===== src/rtl/queue_ctrl_if.sv =====
// queue_ctrl_if: sensor, teller-load, wait-time ROM and status signals of the bank queue controller
interface queue_ctrl_if;
    logic       back_sensor;
    logic       front_sensor;
    logic [1:0] tcount_in;
    logic       tcount_load;
    logic [4:0] wtime_rom;
    logic [4:0] index_rom;
    logic [2:0] pcount;
    logic [1:0] tcount;
    logic [4:0] wtime;
    logic       full;
    logic       empty;
    logic       arr_drop;
    logic       dep_err;
    modport master (
        output back_sensor, front_sensor, tcount_in, tcount_load, wtime_rom,
        input  index_rom, pcount, tcount, wtime, full, empty, arr_drop, dep_err
    );
    modport slave (
        input  back_sensor, front_sensor, tcount_in, tcount_load, wtime_rom,
        output index_rom, pcount, tcount, wtime, full, empty, arr_drop, dep_err
    );
endinterface


===== src/rtl/queue_ctrl.sv =====
// queue_ctrl: debounces queue entry/exit photocells, tracks queued people and tellers, registers ROM wait time
module queue_ctrl #(
    parameter int         DEB_CYCLES = 4,
    parameter logic [1:0] TCOUNT_RST = 2'd1
) (
    input logic         clk,
    input logic         rst,
    queue_ctrl_if.slave q
);
    // bit 0 = back (arrival) sensor, bit 1 = front (departure) sensor
    logic [1:0]      s1, s2, deb, hist;
    logic [1:0][7:0] cnt;
    logic [2:0]      pcount;
    logic [1:0]      tcount;
    logic [4:0]      wtime;
    logic            arr_drop, dep_err, arr, dep;
    always_ff @(posedge clk or posedge rst) begin
        if (rst) begin
            s1   <= '0;
            s2   <= '0;
            deb  <= '0;
            hist <= '0;
            cnt  <= '0;
        end else begin
            s1   <= {q.front_sensor, q.back_sensor};
            s2   <= s1;
            hist <= deb;
            for (int j = 0; j < 2; j++)
                if (s2[j] == deb[j]) cnt[j] <= '0;
                else if (cnt[j] == 8'(DEB_CYCLES - 1)) begin
                    deb[j] <= s2[j];
                    cnt[j] <= '0;
                end else cnt[j] <= cnt[j] + 8'd1;
        end
    end
    // a person is counted once the beam clears, i.e. on the debounced falling edge
    assign arr = hist[0] & ~deb[0];
    assign dep = hist[1] & ~deb[1];
    always_ff @(posedge clk or posedge rst) begin
        if (rst) begin
            pcount   <= '0;
            tcount   <= TCOUNT_RST;
            wtime    <= '0;
            arr_drop <= 1'b0;
            dep_err  <= 1'b0;
        end else begin
            arr_drop <= arr & ~dep & (pcount == 3'd7);
            dep_err  <= dep & ~arr & (pcount == 3'd0);
            if (arr && !dep && pcount != 3'd7) pcount <= pcount + 3'd1;
            else if (dep && !arr && pcount != 3'd0) pcount <= pcount - 3'd1;
            if (q.tcount_load && q.tcount_in != 2'd0) tcount <= q.tcount_in;
            wtime <= q.wtime_rom;
        end
    end
    assign q.index_rom = {tcount, pcount};
    assign q.pcount    = pcount;
    assign q.tcount    = tcount;
    assign q.wtime     = wtime;
    assign q.full      = pcount == 3'd7;
    assign q.empty     = pcount == 3'd0;
    assign q.arr_drop  = arr_drop;
    assign q.dep_err   = dep_err;
endmodule


===== src/flat_wrapper.sv =====
// flat-port wrapper written by rule: the top's interface ports become plain ports
module queue_ctrl_flat 
#(
    parameter int         DEB_CYCLES = 4,
    parameter logic [1:0] TCOUNT_RST = 2'd1
)
  (clk, rst, q_back_sensor, q_front_sensor, q_tcount_in, q_tcount_load, q_wtime_rom, q_index_rom, q_pcount, q_tcount, q_wtime, q_full, q_empty, q_arr_drop, q_dep_err);
  queue_ctrl_if q_i ();
  input logic clk;
  input logic rst;
  input wire logic [$bits(q_i.back_sensor)-1:0] q_back_sensor;
  input wire logic [$bits(q_i.front_sensor)-1:0] q_front_sensor;
  input wire logic [$bits(q_i.tcount_in)-1:0] q_tcount_in;
  input wire logic [$bits(q_i.tcount_load)-1:0] q_tcount_load;
  input wire logic [$bits(q_i.wtime_rom)-1:0] q_wtime_rom;
  output wire logic [$bits(q_i.index_rom)-1:0] q_index_rom;
  output wire logic [$bits(q_i.pcount)-1:0] q_pcount;
  output wire logic [$bits(q_i.tcount)-1:0] q_tcount;
  output wire logic [$bits(q_i.wtime)-1:0] q_wtime;
  output wire logic [$bits(q_i.full)-1:0] q_full;
  output wire logic [$bits(q_i.empty)-1:0] q_empty;
  output wire logic [$bits(q_i.arr_drop)-1:0] q_arr_drop;
  output wire logic [$bits(q_i.dep_err)-1:0] q_dep_err;
  assign q_i.back_sensor = q_back_sensor;
  assign q_i.front_sensor = q_front_sensor;
  assign q_i.tcount_in = q_tcount_in;
  assign q_i.tcount_load = q_tcount_load;
  assign q_i.wtime_rom = q_wtime_rom;
  assign q_index_rom = q_i.index_rom;
  assign q_pcount = q_i.pcount;
  assign q_tcount = q_i.tcount;
  assign q_wtime = q_i.wtime;
  assign q_full = q_i.full;
  assign q_empty = q_i.empty;
  assign q_arr_drop = q_i.arr_drop;
  assign q_dep_err = q_i.dep_err;
  queue_ctrl #(.DEB_CYCLES(DEB_CYCLES), .TCOUNT_RST(TCOUNT_RST)) u_core (.clk(clk), .rst(rst), .q(q_i));
endmodule

===== config.mk =====
export PLATFORM = ihp-sg13g2
export DESIGN_NAME = queue_ctrl_flat
export DESIGN_NICKNAME = d
export VERILOG_FILES = /design/src/rtl/queue_ctrl_if.sv /design/src/rtl/queue_ctrl.sv /design/src/flat_wrapper.sv
export SDC_FILE = /design/constraint.sdc
export NUM_CORES = 1
export LEC_CHECK = 0
export BUFFER_PORTS_ARGS = -buffer_cell sg13g2_buf_2
export CAP_MARGIN = 40
export CORE_MARGIN = 24
export CORE_UTILIZATION = 50
export DETAILED_ROUTE_END_ITERATION = 8
export GPL_TIMING_DRIVEN = 0
export PLACE_DENSITY_LB_ADDON = 0.12
export SYNTH_ARGS = -nofsm -noshare
export SYNTH_HDL_FRONTEND = slang
export SYNTH_SLANG_ARGS = --single-unit
export TNS_END_PERCENT = 30

===== constraint.sdc =====
create_clock -name clk -period 3.3 [get_ports clk]
set_clock_uncertainty 0.05 [all_clocks]
set_input_delay 0.66 -clock clk [delete_from_list [all_inputs] [get_ports clk]]
set_output_delay 0.66 -clock clk [all_outputs]
set_load 0.01 [all_outputs]

# ---- Yosys cells after proc, flatten, opt, wreduce, memory -nomap -nowiden
# Index checks and enable logic that the tools add are counted.
dict set report word_totals {
  register_bits 36
}
dict set report classes {
  add_sub_neg 4
  eq_ne 6
  muxes 6
  n_bitwise 12
  reduce_logical 13
}
# cell n
set ops {}
lappend ops {{two-way mux 8 bit} 4}
lappend ops {{adder 8 x 1 -> 8 bit, second input constant} 2}
lappend ops {{equality test 8 x 2 -> 1 bit, second input constant} 2}
lappend ops {{bitwise AND 1 bit} 6}
lappend ops {{two-way mux 3 bit} 2}
lappend ops {{inverter 1 bit} 6}
lappend ops {{logical AND 1 bit} 5}
lappend ops {{AND reduction 2 bit} 2}
lappend ops {{nonzero test 2 bit} 2}
lappend ops {{adder 3 x 1 -> 3 bit, second input constant} 1}
lappend ops {{equality test 3 bit, second input constant} 1}
lappend ops {{logical NOT 3 bit} 1}
lappend ops {{!= test 3 bit, second input constant} 1}
lappend ops {{nonzero test 3 bit} 1}
lappend ops {{subtractor 3 x 1 -> 3 bit, second input constant} 1}
lappend ops {{equality test 1 bit} 2}
lappend ops {{logical NOT 1 bit} 2}

# ---- Longest topological paths before layout
# Gate-level depths: netlist of the first run.
dict set report depth {
  depth_word 7
  depth_mapped 4
  mapped_depth_nobuf 4
}

# ---- Worst setup path before layout of the first run
# No wires, ideal clock.
dict set report synth_path {
  kind {flip-flop to output port}
  startpoint {register u_core.pcount[1] (netlist: u_core.q.pcount[1])}
  endpoint {output port q_empty}
  arrival_ps 457
  required_ps 2590
  path_slack_ps 2133
  path_stages_with_launch 3
  n_path_buf 0
  path_cell_list {dfrbpq_1 -> or2_1 -> nor2_1}
}
dict set report synth_between {
  elab_chain_len 1
}
# element line
set synth_lines {}
lappend synth_lines {{from (decl)} queue_ctrl.sv:13} ;# logic [2:0] pcount;
lappend synth_lines {{from (signal assigned)} queue_ctrl.sv:49} ;# if (arr && !dep && pcount != 3'd7) pcount <= pcount + 3'd1;
lappend synth_lines {{from (signal assigned)} queue_ctrl.sv:50} ;# else if (dep && !arr && pcount != 3'd0) pcount <= pcount - 3'd1;
lappend synth_lines {{logical NOT 3 bit} queue_ctrl.sv:60} ;# assign q.empty = pcount == 3'd0;
lappend synth_lines {{to (decl)} flat_wrapper.sv:21} ;# output wire logic [$bits(q_i.empty)-1:0] q_empty;
# No other way between the ends.

# ---- Worst setup path in the final report of the first run
# Ends and elaborated chain as after synthesis.

==> impl_metrics.tcl, run 1 <==
set metrics [dict create \
    status "complete, no violations" \
    synthTopCellsByArea "dfrbpq_1 (66%), nor2_1 (4.6%), xor2_1 (4.4%)" \
    netlist.area_leader.share_pct 66.17 \
    post-place-cells 162 \
    grt_pass1_wl_mm 6.472 \
    cts_hold_buf 0 \
    synth.net_count 138 \
    worst_ir_drop_vdd_mv 0.9958 \
    layout_worst_path_cycle_share_pct 45.79 \
    fin_cells 175 \
    die_w_um 121.0 \
    layout_setup_ws_ps 1789 \
    worstPathArrival_ps 800 \
    grt_pass1_vias 991 \
    wl_mm 4.188 \
    ys_seq_area_share_pct 66.17 \
    synth_cells 126 \
    total_power_mw 1.124 \
    maxSlewViolCount 0 \
    gp_congestion 0.5078 \
    post-route-min-period_ps 1511 \
    clock-sinks 36 \
    setup_tns_ps 0 \
    wire_per_inst_um 23.93 \
    grt-ovfl-total 0 \
    start_kind "flop" \
    final_nets 185 \
    cts_tree "done" \
    grt_max_degree 9 \
    hold_viol_final 0 \
    drt_pre_antenna_iters 3 \
    layout_commonest_cell "dfrbpq_1" \
    die_h_um 121.0 \
    port_buffers 30 \
    rsz0062_at_grt "no" \
    yosysUniqueCellTypes 22 \
    synth-seq-cells 36 \
    start_util_pct 53.69 \
    r2r_end "u_core.cnt[7]" \
    tightest_slew_ps 349.2 \
    fp.coreArea_um2 4964 \
    htreeDepth 3 \
    whs_ps 144.8 \
    vias 931 \
    powerDensity_nw_per_um2 358.8 \
    max_freq_mhz 661.8 \
    synth_warnings 1 \
    root_buffer "buf_4" \
    drv_fanout 0 \
    antenna_found_initial 0 \
    min-delay-start "u_core.s1[0]" \
    vias_per_cell 5.320 \
    cp.required_ps 2590 \
    track_usage_pct 4.333 \
    clkLatencyLatePin_ps 220 \
    ios 31 \
    r2r_setup_slack_ps 2330 \
    tap-cell-count 0 \
    cts-resized-gates 0 \
    syn-cell-area_um2 2665 \
    cap_violations 0 \
    final_util_pct 63.12 \
    worst_setup_path_end_kind "primary output" \
    num_rows 18 \
    cts.clk_slew.worst_paths_ps 40 \
    detail-route-antenna-nets 0 \
    whs_endpoint "u_core.s2[0]" \
    first_iter_violations 42 \
    area_growth_pct 17.56 \
    drive_gt1_share_pct 25.14 \
    fp.dieArea_um2 14640 \
    min_path_cells 0 \
    clockBufferDepth 2 \
    hold_class "reg -> reg" \
    setup_viol 0 \
    crit_fanout 7 \
    final_cell_area_um2 3133 \
    post-cts-setup-buffer-count 0 \
    synth_area_per_cell_um2 21.15 \
    reg2reg_depth 4 \
    drc 0 \
    crit_type "reg -> out" \
    place_worst_setup_slack_ps 1663 \
    worstReg2RegStart "u_core.cnt[0]" \
    antenna_cells 0 \
    synth_area_leader_cell "dfrbpq_1" \
    hpwl_mm 3.251 \
    numCtsBuffers 9 \
    placed_cell_area_um2 2981 \
    p_leak_nw 132.2 \
    maxSlewHeadroom_pct 86.07 \
    final_cell_mix "dfrbpq_1 (36), buf_2 (30), nor2_1 (17), nand2_1 (13), buf_1 (11)" \
]
## critical path: stages (launching register included)
cell	delay, ps
dfrbpq_1	230
or2_1	140
nor2_1	90
buf_2	120
## routing by layer
layer	global-route usage (%)	wire length, um	vias to the layer above
Metal1	-	-	538
Metal2	11.72	2513	389
Metal3	6.272	1662	4
Metal4	0	12	0
Metal5	0	0	-
## area by class of cell
class	count	area (um2)
buffer	5	36.29
clock buffer	9	130.6
clock inverter	4	21.77
fill	245	1831
inverter	5	27.22
multi-input combinational	80	838.3
sequential	36	1764
timing repair buffer	36	315.7
## cell usage after synthesis
cell type	count
a21o_1	1
a21oi_1	4
a22oi_1	2
and2_1	3
and4_2	2
buf_1	5
dfrbpq_1	36
inv_1	5
mux2_1	3
mux4_1	1
nand2_1	13
nand2b_1	3
nand3_1	4
nand4_1	2
nor2_1	17
nor2_2	3
nor2b_1	3
nor4_1	2
o21ai_1	2
or2_1	1
xnor2_1	6
xor2_1	8
## registers in the layout, indices dropped and copies added (netlist names)
register	count
u_core.q.arr_drop	1
u_core.q.dep_err	1
u_core.cnt	16
u_core.deb	2
u_core.q.wtime	5
u_core.q.tcount	2
u_core.s2	2
u_core.q.pcount	3
u_core.s1	2
u_core.hist	2
## cell families after synthesis
| family | Yosys count | synth area share, % |
|---|---|---|
| buffers and inverters | 10 | 2.383 |
| muxes | 4 | 3.472 |
| DFF | 36 | 66.17 |
| AOI/OAI and AO/OA | 9 | 3.333 |
| and+or+nand+nor | 53 | 17.02 |
| xor gates and xnor gates | 14 | 7.624 |
## power breakdown
group / internal, mW / switching, mW / total [mW]
Combinational: 0.101 / 0.106 / 0.207
Sequential: 0.682 / 0.0372 / 0.719
Clock: 0.103 / 0.0949 / 0.198
## worst max path at each step
stage / from / endpoint / slack, ps / depth (start not counted)
global placement: rst / u_core.q.arr_drop / 1500 / 2
finish: u_core.q.pcount[1] / q_empty / 1790 / 3
detailed placement: rst / u_core.q.wtime[1] / 1660 / 5
CTS: u_core.q.pcount[1] / q_empty / 1770 / 3
global route: u_core.q.pcount[1] / q_empty / 1710 / 3
floorplan: rst / u_core.cnt[0] / 1760 / 1
Note: power is estimated with default switching activity, not from simulation.
==> inputs of run 2 (changes only) <==
--- a/config.mk
+++ b/config.mk
@@ -8,7 +8,7 @@
 export BUFFER_PORTS_ARGS = -buffer_cell sg13g2_buf_2
 export CAP_MARGIN = 40
 export CORE_MARGIN = 24
-export CORE_UTILIZATION = 50
+export CORE_UTILIZATION = 48
 export DETAILED_ROUTE_END_ITERATION = 8
 export GPL_TIMING_DRIVEN = 0
 export PLACE_DENSITY_LB_ADDON = 0.12
==> constraint.sdc (replaced) <==
create_clock -name clk -period 1.32 [get_ports clk]
set_clock_uncertainty 0.05 [all_clocks]
set_input_delay 0.264 -clock clk [delete_from_list [all_inputs] [get_ports clk]]
set_output_delay 0.264 -clock clk [all_outputs]
set_load 0.01 [all_outputs]
==> run 2 against run 1 <==
Compared with the run above:
- final area is the same
- register-to-register slack worse by 2000 ps
- sequential power rose to 2.5 times the previous value
- highest routed layer unchanged
- first-iteration DRC count is 40% higher
- largest power group unchanged
==> impl_metrics.tcl, run 2 (same netlist as run 1, synthesis figures left out) <==
set metrics [dict create \
    status "complete, no violations" \
    fill_cells 273 \
    post-place-cells 162 \
    power_frac_comb_pct 18.1 \
    largest_register_ffs 16 \
    drt_pre_antenna_iters 4 \
    grt_pass1_vias 1047 \
    port_buffers 30 \
    cts-resized-gates 0 \
    area_growth_pct 17.56 \
    hold_class "in -> reg" \
    gr-usage-metal2_pct 10.79 \
    ios 31 \
    rsz0062_at_grt "no" \
    cts_tree "done" \
    grt-busiest-layer "Metal2" \
    cap_violations 0 \
    worst_setup_path_end_kind "primary output" \
    grt_pass1_wl_mm 6.768 \
    seqPwrFrac_pct 64.0 \
    fp.dieArea_um2 15010 \
    cp.required_ps 1010 \
    drive_gt1_share_pct 25.14 \
    htreeDepth 3 \
    maxSlewViolCount 0 \
    p_leak_nw 157.2 \
    die_w_um 122.5 \
    clkLatencyLatePin_ps 220 \
    grt_max_degree 9 \
    drc 0 \
    numCtsBuffers 9 \
    vias_per_cell 5.383 \
    top_register "u_core.cnt" \
    powerDensity_nw_per_um2 895.7 \
    hold_viol_final 0 \
    gr-usage-metal4_pct 0 \
    crit_fanout 7 \
    crit_type "reg -> out" \
    wl_mm 4.114 \
    power.switching_mw 0.5914 \
    worst_ir_drop_vdd_mv 4.882 \
    cts.clk_slew.worst_paths_ps 40 \
    drv_fanout 0 \
    switching_share_pct 21.07 \
    layout_commonest_cell "dfrbpq_1" \
    clock-sinks 36 \
    p_int_mw 2.215 \
    final_nets 185 \
    layout_worst_path_cycle_share_pct 82.63 \
    cts_hold_buf 0 \
    first_iter_violations 59 \
    post-cts-setup-buffer-count 0 \
    fin_cells 175 \
    grt-ovfl-total 0 \
    gp_congestion 0.5268 \
    final_cell_mix "dfrbpq_1 (36), buf_2 (30), nor2_1 (17), nand2_1 (13), buf_1 (11)" \
    die_h_um 122.5 \
    whs_ps 80.26 \
    num_rows 19 \
    setup_viol 0 \
    clockBufferDepth 2 \
    track_usage_pct 4.166 \
    antenna_found_initial 0 \
    vias 942 \
    start_kind "flop" \
    fp.coreArea_um2 5343 \
    post-route-min-period_ps 1091 \
    hpwl_mm 3.131 \
    top_regs "u_core.cnt: 16 flops, u_core.q.wtime: 5 flops, u_core.q.pcount: 3 flops" \
    maxSlewHeadroom_pct 87.07 \
    worstPathArrival_ps 780 \
    start_util_pct 49.88 \
    tightest_slew_ps 324.3 \
    tap-cell-count 0 \
    antenna_cells 0 \
    clkPwrFrac_pct 17.9 \
    detail-route-antenna-nets 0 \
    root_buffer "buf_4" \
    max_freq_mhz 916.8 \
    wire_per_inst_um 23.51 \
    metal3_usage_pct 6.383 \
]
## run 2: routing by layer
metal   up-vias  routed length [um]
Metal5        -                   0
Metal3        5                1758
Metal4        0                  21
Metal1      537                   -
Metal2      400                2334
## run 2: final timing paths
kind	from	end	slack [ps]	cells after the start
setup reg to reg	u_core.cnt[12]	u_core.deb[1]	380	4
hold / removal	q_back_sensor	u_core.s1[0]	80	1
max in group asynchronous	rst	u_core.cnt[8]	310	5
hold reg to reg	u_core.s1[0]	u_core.s2[0]	140	0
setup / recovery	u_core.q.pcount[1]	q_empty	230	3
min in group asynchronous	rst	u_core.q.pcount[2]	360	3
## run 2: power by group through the flow
stage	sequential (mW)	clock, mW	combinational (mW)
2_1_floorplan	1.81	0	0.330
3_3_place_gp	1.81	0	0.497
3_5_place_dp	1.81	0	0.515
4_1_cts	1.80	0.518	0.521
5_1_grt	1.81	0.565	0.574
6_report	1.80	0.503	0.507
## run 2: per-stage QoR
step                      setup TNS [ps]  util [%]  setup WS, ps  cell area, um2  power (mW)
final                                  0     58.64         229.3            3133       2.807
after global routing                   0     58.64         148.7            3133       2.952
after CTS                              0     58.64         211.8            3133       2.838
after detailed placement               0     55.79         61.11            2981       2.330
after global placement             -3087     54.97        -89.85            2938       2.308
after floorplan                        0         -         172.9            2665       2.138
## run 2: critical path, stage by stage (launching register included)
cell and delay, ps:
dfrbpq_1 230, or2_1 140, nor2_1 80, buf_2 110
## run 2: layout make-up
class                      instances  area (um2)  share of cell area (%)
clock buffer                       9       130.6                   4.169
sequential                        36        1764                   56.28
timing repair buffer              36       315.7                   10.08
buffer                             5       36.29                   1.158
clock inverter                     4       21.77                  0.6948
inverter                           5       27.22                  0.8686
multi-input combinational         80       838.3                   26.75
==> inputs of run 3 (changes only) <==
--- a/config.mk
+++ b/config.mk
@@ -8,7 +8,7 @@
 export BUFFER_PORTS_ARGS = -buffer_cell sg13g2_buf_2
 export CAP_MARGIN = 40
 export CORE_MARGIN = 24
-export CORE_UTILIZATION = 48
+export CORE_UTILIZATION = 50
 export DETAILED_ROUTE_END_ITERATION = 8
 export GPL_TIMING_DRIVEN = 0
 export PLACE_DENSITY_LB_ADDON = 0.12
==> constraint.sdc (replaced) <==
create_clock -name clk -period 1.1 [get_ports clk]
set_clock_uncertainty 0.05 [all_clocks]
set_input_delay 0.22 -clock clk [delete_from_list [all_inputs] [get_ports clk]]
set_output_delay 0.22 -clock clk [all_outputs]
set_load 0.01 [all_outputs]
==> run 3 against run 2 <==
Compared with the run above:
- die area shrank 2.4%
- clock power grew 19%
- utilization grew 4.7 points
- non-clock buffer count is the same
- sequential share of layout area shrank 0.079 points
- first-iteration DRC count shrank 3.4%
- sequential power grew 21%
- total power grew 21%
- combinational power grew 22%
- final area grew 0.35%
- largest power group unchanged
==> impl_metrics.tcl, run 3 (same netlist as run 1, synthesis figures left out) <==
set metrics [dict create \
    antenna_cells 0 \
    fin_cells 175 \
    die_w_um 121.0 \
    post-place-cells 162 \
    final_cell_mix "dfrbpq_1 (34), buf_2 (30), nor2_1 (16), nand2_1 (13), buf_1 (11)" \
    grt_max_degree 9 \
    first_iter_violations 57 \
    wl_metal2_mm 2.439 \
    crit_type "reg -> out" \
    clockBufferDepth 2 \
    vias 943 \
    layout_worst_path_cycle_share_pct 90.79 \
    hold_viol_final 0 \
    worst_setup_path_end_kind "primary output" \
    tightest_slew_ps 351.3 \
    wl_mm 4.099 \
    largest_register_ffs 16 \
    wl_metal4_um 19 \
    hold_class "in -> reg" \
    die_h_um 121.0 \
    clkLatencyLatePin_ps 220 \
    port_buffers 30 \
    gp_congestion 0.5076 \
    start_kind "flop" \
    worst_ir_drop_vdd_mv 14.48 \
    wl_metal3_mm 1.640 \
    highest_layer "Metal4" \
    crit_fanout 7 \
    setup_tns_ps 0 \
    maxSlewViolCount 0 \
    drive_gt1_share_pct 28.00 \
    layout_commonest_cell "dfrbpq_1" \
    worstPathArrival_ps 730 \
    rsz0062_at_grt "no" \
    start_util_pct 53.69 \
    antenna_found_initial 0 \
    top_register "u_core.cnt" \
    post-cts-setup-buffer-count 0 \
    cts_tree "done" \
    p_leak_nw 131.4 \
    max_freq_mhz 1001 \
    drc 0 \
    root_buffer "buf_4" \
    cts_hold_buf 0 \
    area_growth_pct 17.97 \
    drt_pre_antenna_iters 4 \
    ios 31 \
    status "complete, no violations" \
    cts.clk_slew.worst_paths_ps 40 \
    maxSlewHeadroom_pct 85.99 \
    num_rows 18 \
    drv_fanout 0 \
    fp.coreArea_um2 4964 \
    cts-resized-gates 0 \
    htreeDepth 3 \
    tap-cell-count 0 \
    clock-sinks 36 \
    setup_viol 0 \
    detail-route-antenna-nets 0 \
    post-route-min-period_ps 998.7 \
    cp.required_ps 830 \
    hpwl_mm 3.154 \
    wire_per_inst_um 23.42 \
    grt_pass1_vias 1031 \
    final_nets 185 \
    grt_pass1_wl_mm 6.523 \
    fp.dieArea_um2 14640 \
    vias_per_cell 5.389 \
    track_usage_pct 4.340 \
    grt-ovfl-total 0 \
    numCtsBuffers 9 \
    powerDensity_nw_per_um2 1077 \
    top_regs "u_core.cnt: 16 flops, u_core.q.wtime: 5 flops, u_core.q.pcount: 3 flops" \
    cap_violations 0 \
]
-- run 3: cell types whose count changed in the layout (fill, tap and decap cells not counted) --
cell      before  now
inv_2          0    2
dfrbpq_2       0    2
nor2_2         3    4
inv_1          9    7
nor2_1        17   16
dfrbpq_1      36   34
-- run 3: power by group --
group | total [mW] | switching [mW] | internal (mW)
logic | 0.618 | 0.314 | 0.304
clock network | 0.599 | 0.289 | 0.310
registers | 2.17 | 0.117 | 2.05
total | 3.39 | 0.720 | 2.67
-- run 3: layer usage --
| metal | up-vias | track usage, % |
|---|---|---|
| Metal1 | 535 | - |
| Metal2 | 402 | 11.85 |
| Metal3 | 6 | 6.197 |
| Metal4 | 0 | 0 |
| Metal5 | - | 0 |
-- run 3: final cells by class --
cell class / count / area [um2]
fillers: 243 / 1820
flip-flops and latches: 36 / 1767
multi-input cells: 80 / 841.9
repair buffers: 36 / 315.7
clock buffers: 9 / 130.6
plain buffers: 5 / 36.29
inverters: 5 / 30.84
clock inverters: 4 / 21.77
-- run 3: path summary, 6_finish.rpt --
| kind | cells after the start | to | from | slack [ps] |
|---|---|---|---|---|
| max reg2reg | 4 | u_core.cnt[7] | u_core.cnt[0] | 150 |
| min reg2reg | 0 | u_core.s2[1] | u_core.s1[1] | 150 |
| min | 1 | u_core.q.wtime[2] | q_wtime_rom[2] | 30 |
| max | 3 | q_empty | u_core.q.pcount[1] | 100 |
| max in group asynchronous | 5 | u_core.q.wtime[1] | rst | 160 |
| min in group asynchronous | 3 | u_core.cnt[6] | rst | 300 |
-- run 3: per-stage QoR --
stage | power, mW | worst slack (ps) | hold WS [ps] | cell area (um2) | util [%]
6_report | 3.386 | 101.3 | 34.94 | 3144 | 63.34
5_1_grt | 3.558 | 33.69 | 12.60 | 3144 | 63.34
4_1_cts | 3.410 | 14.89 | 25.02 | 3135 | 63.16
3_5_place_dp | 2.806 | -108.6 | 136.3 | 2983 | 60.09
3_3_place_gp | 2.765 | 155.6 | 134.7 | 2939 | 59.21
2_1_floorplan | 2.565 | 223.9 | 133.6 | 2667 | -
-- run 3: worst max-delay path, stage by stage, from the launching register on --
cell	delay [ps]
dfrbpq_2	220
or2_1	140
nor2_2	60
buf_2	100
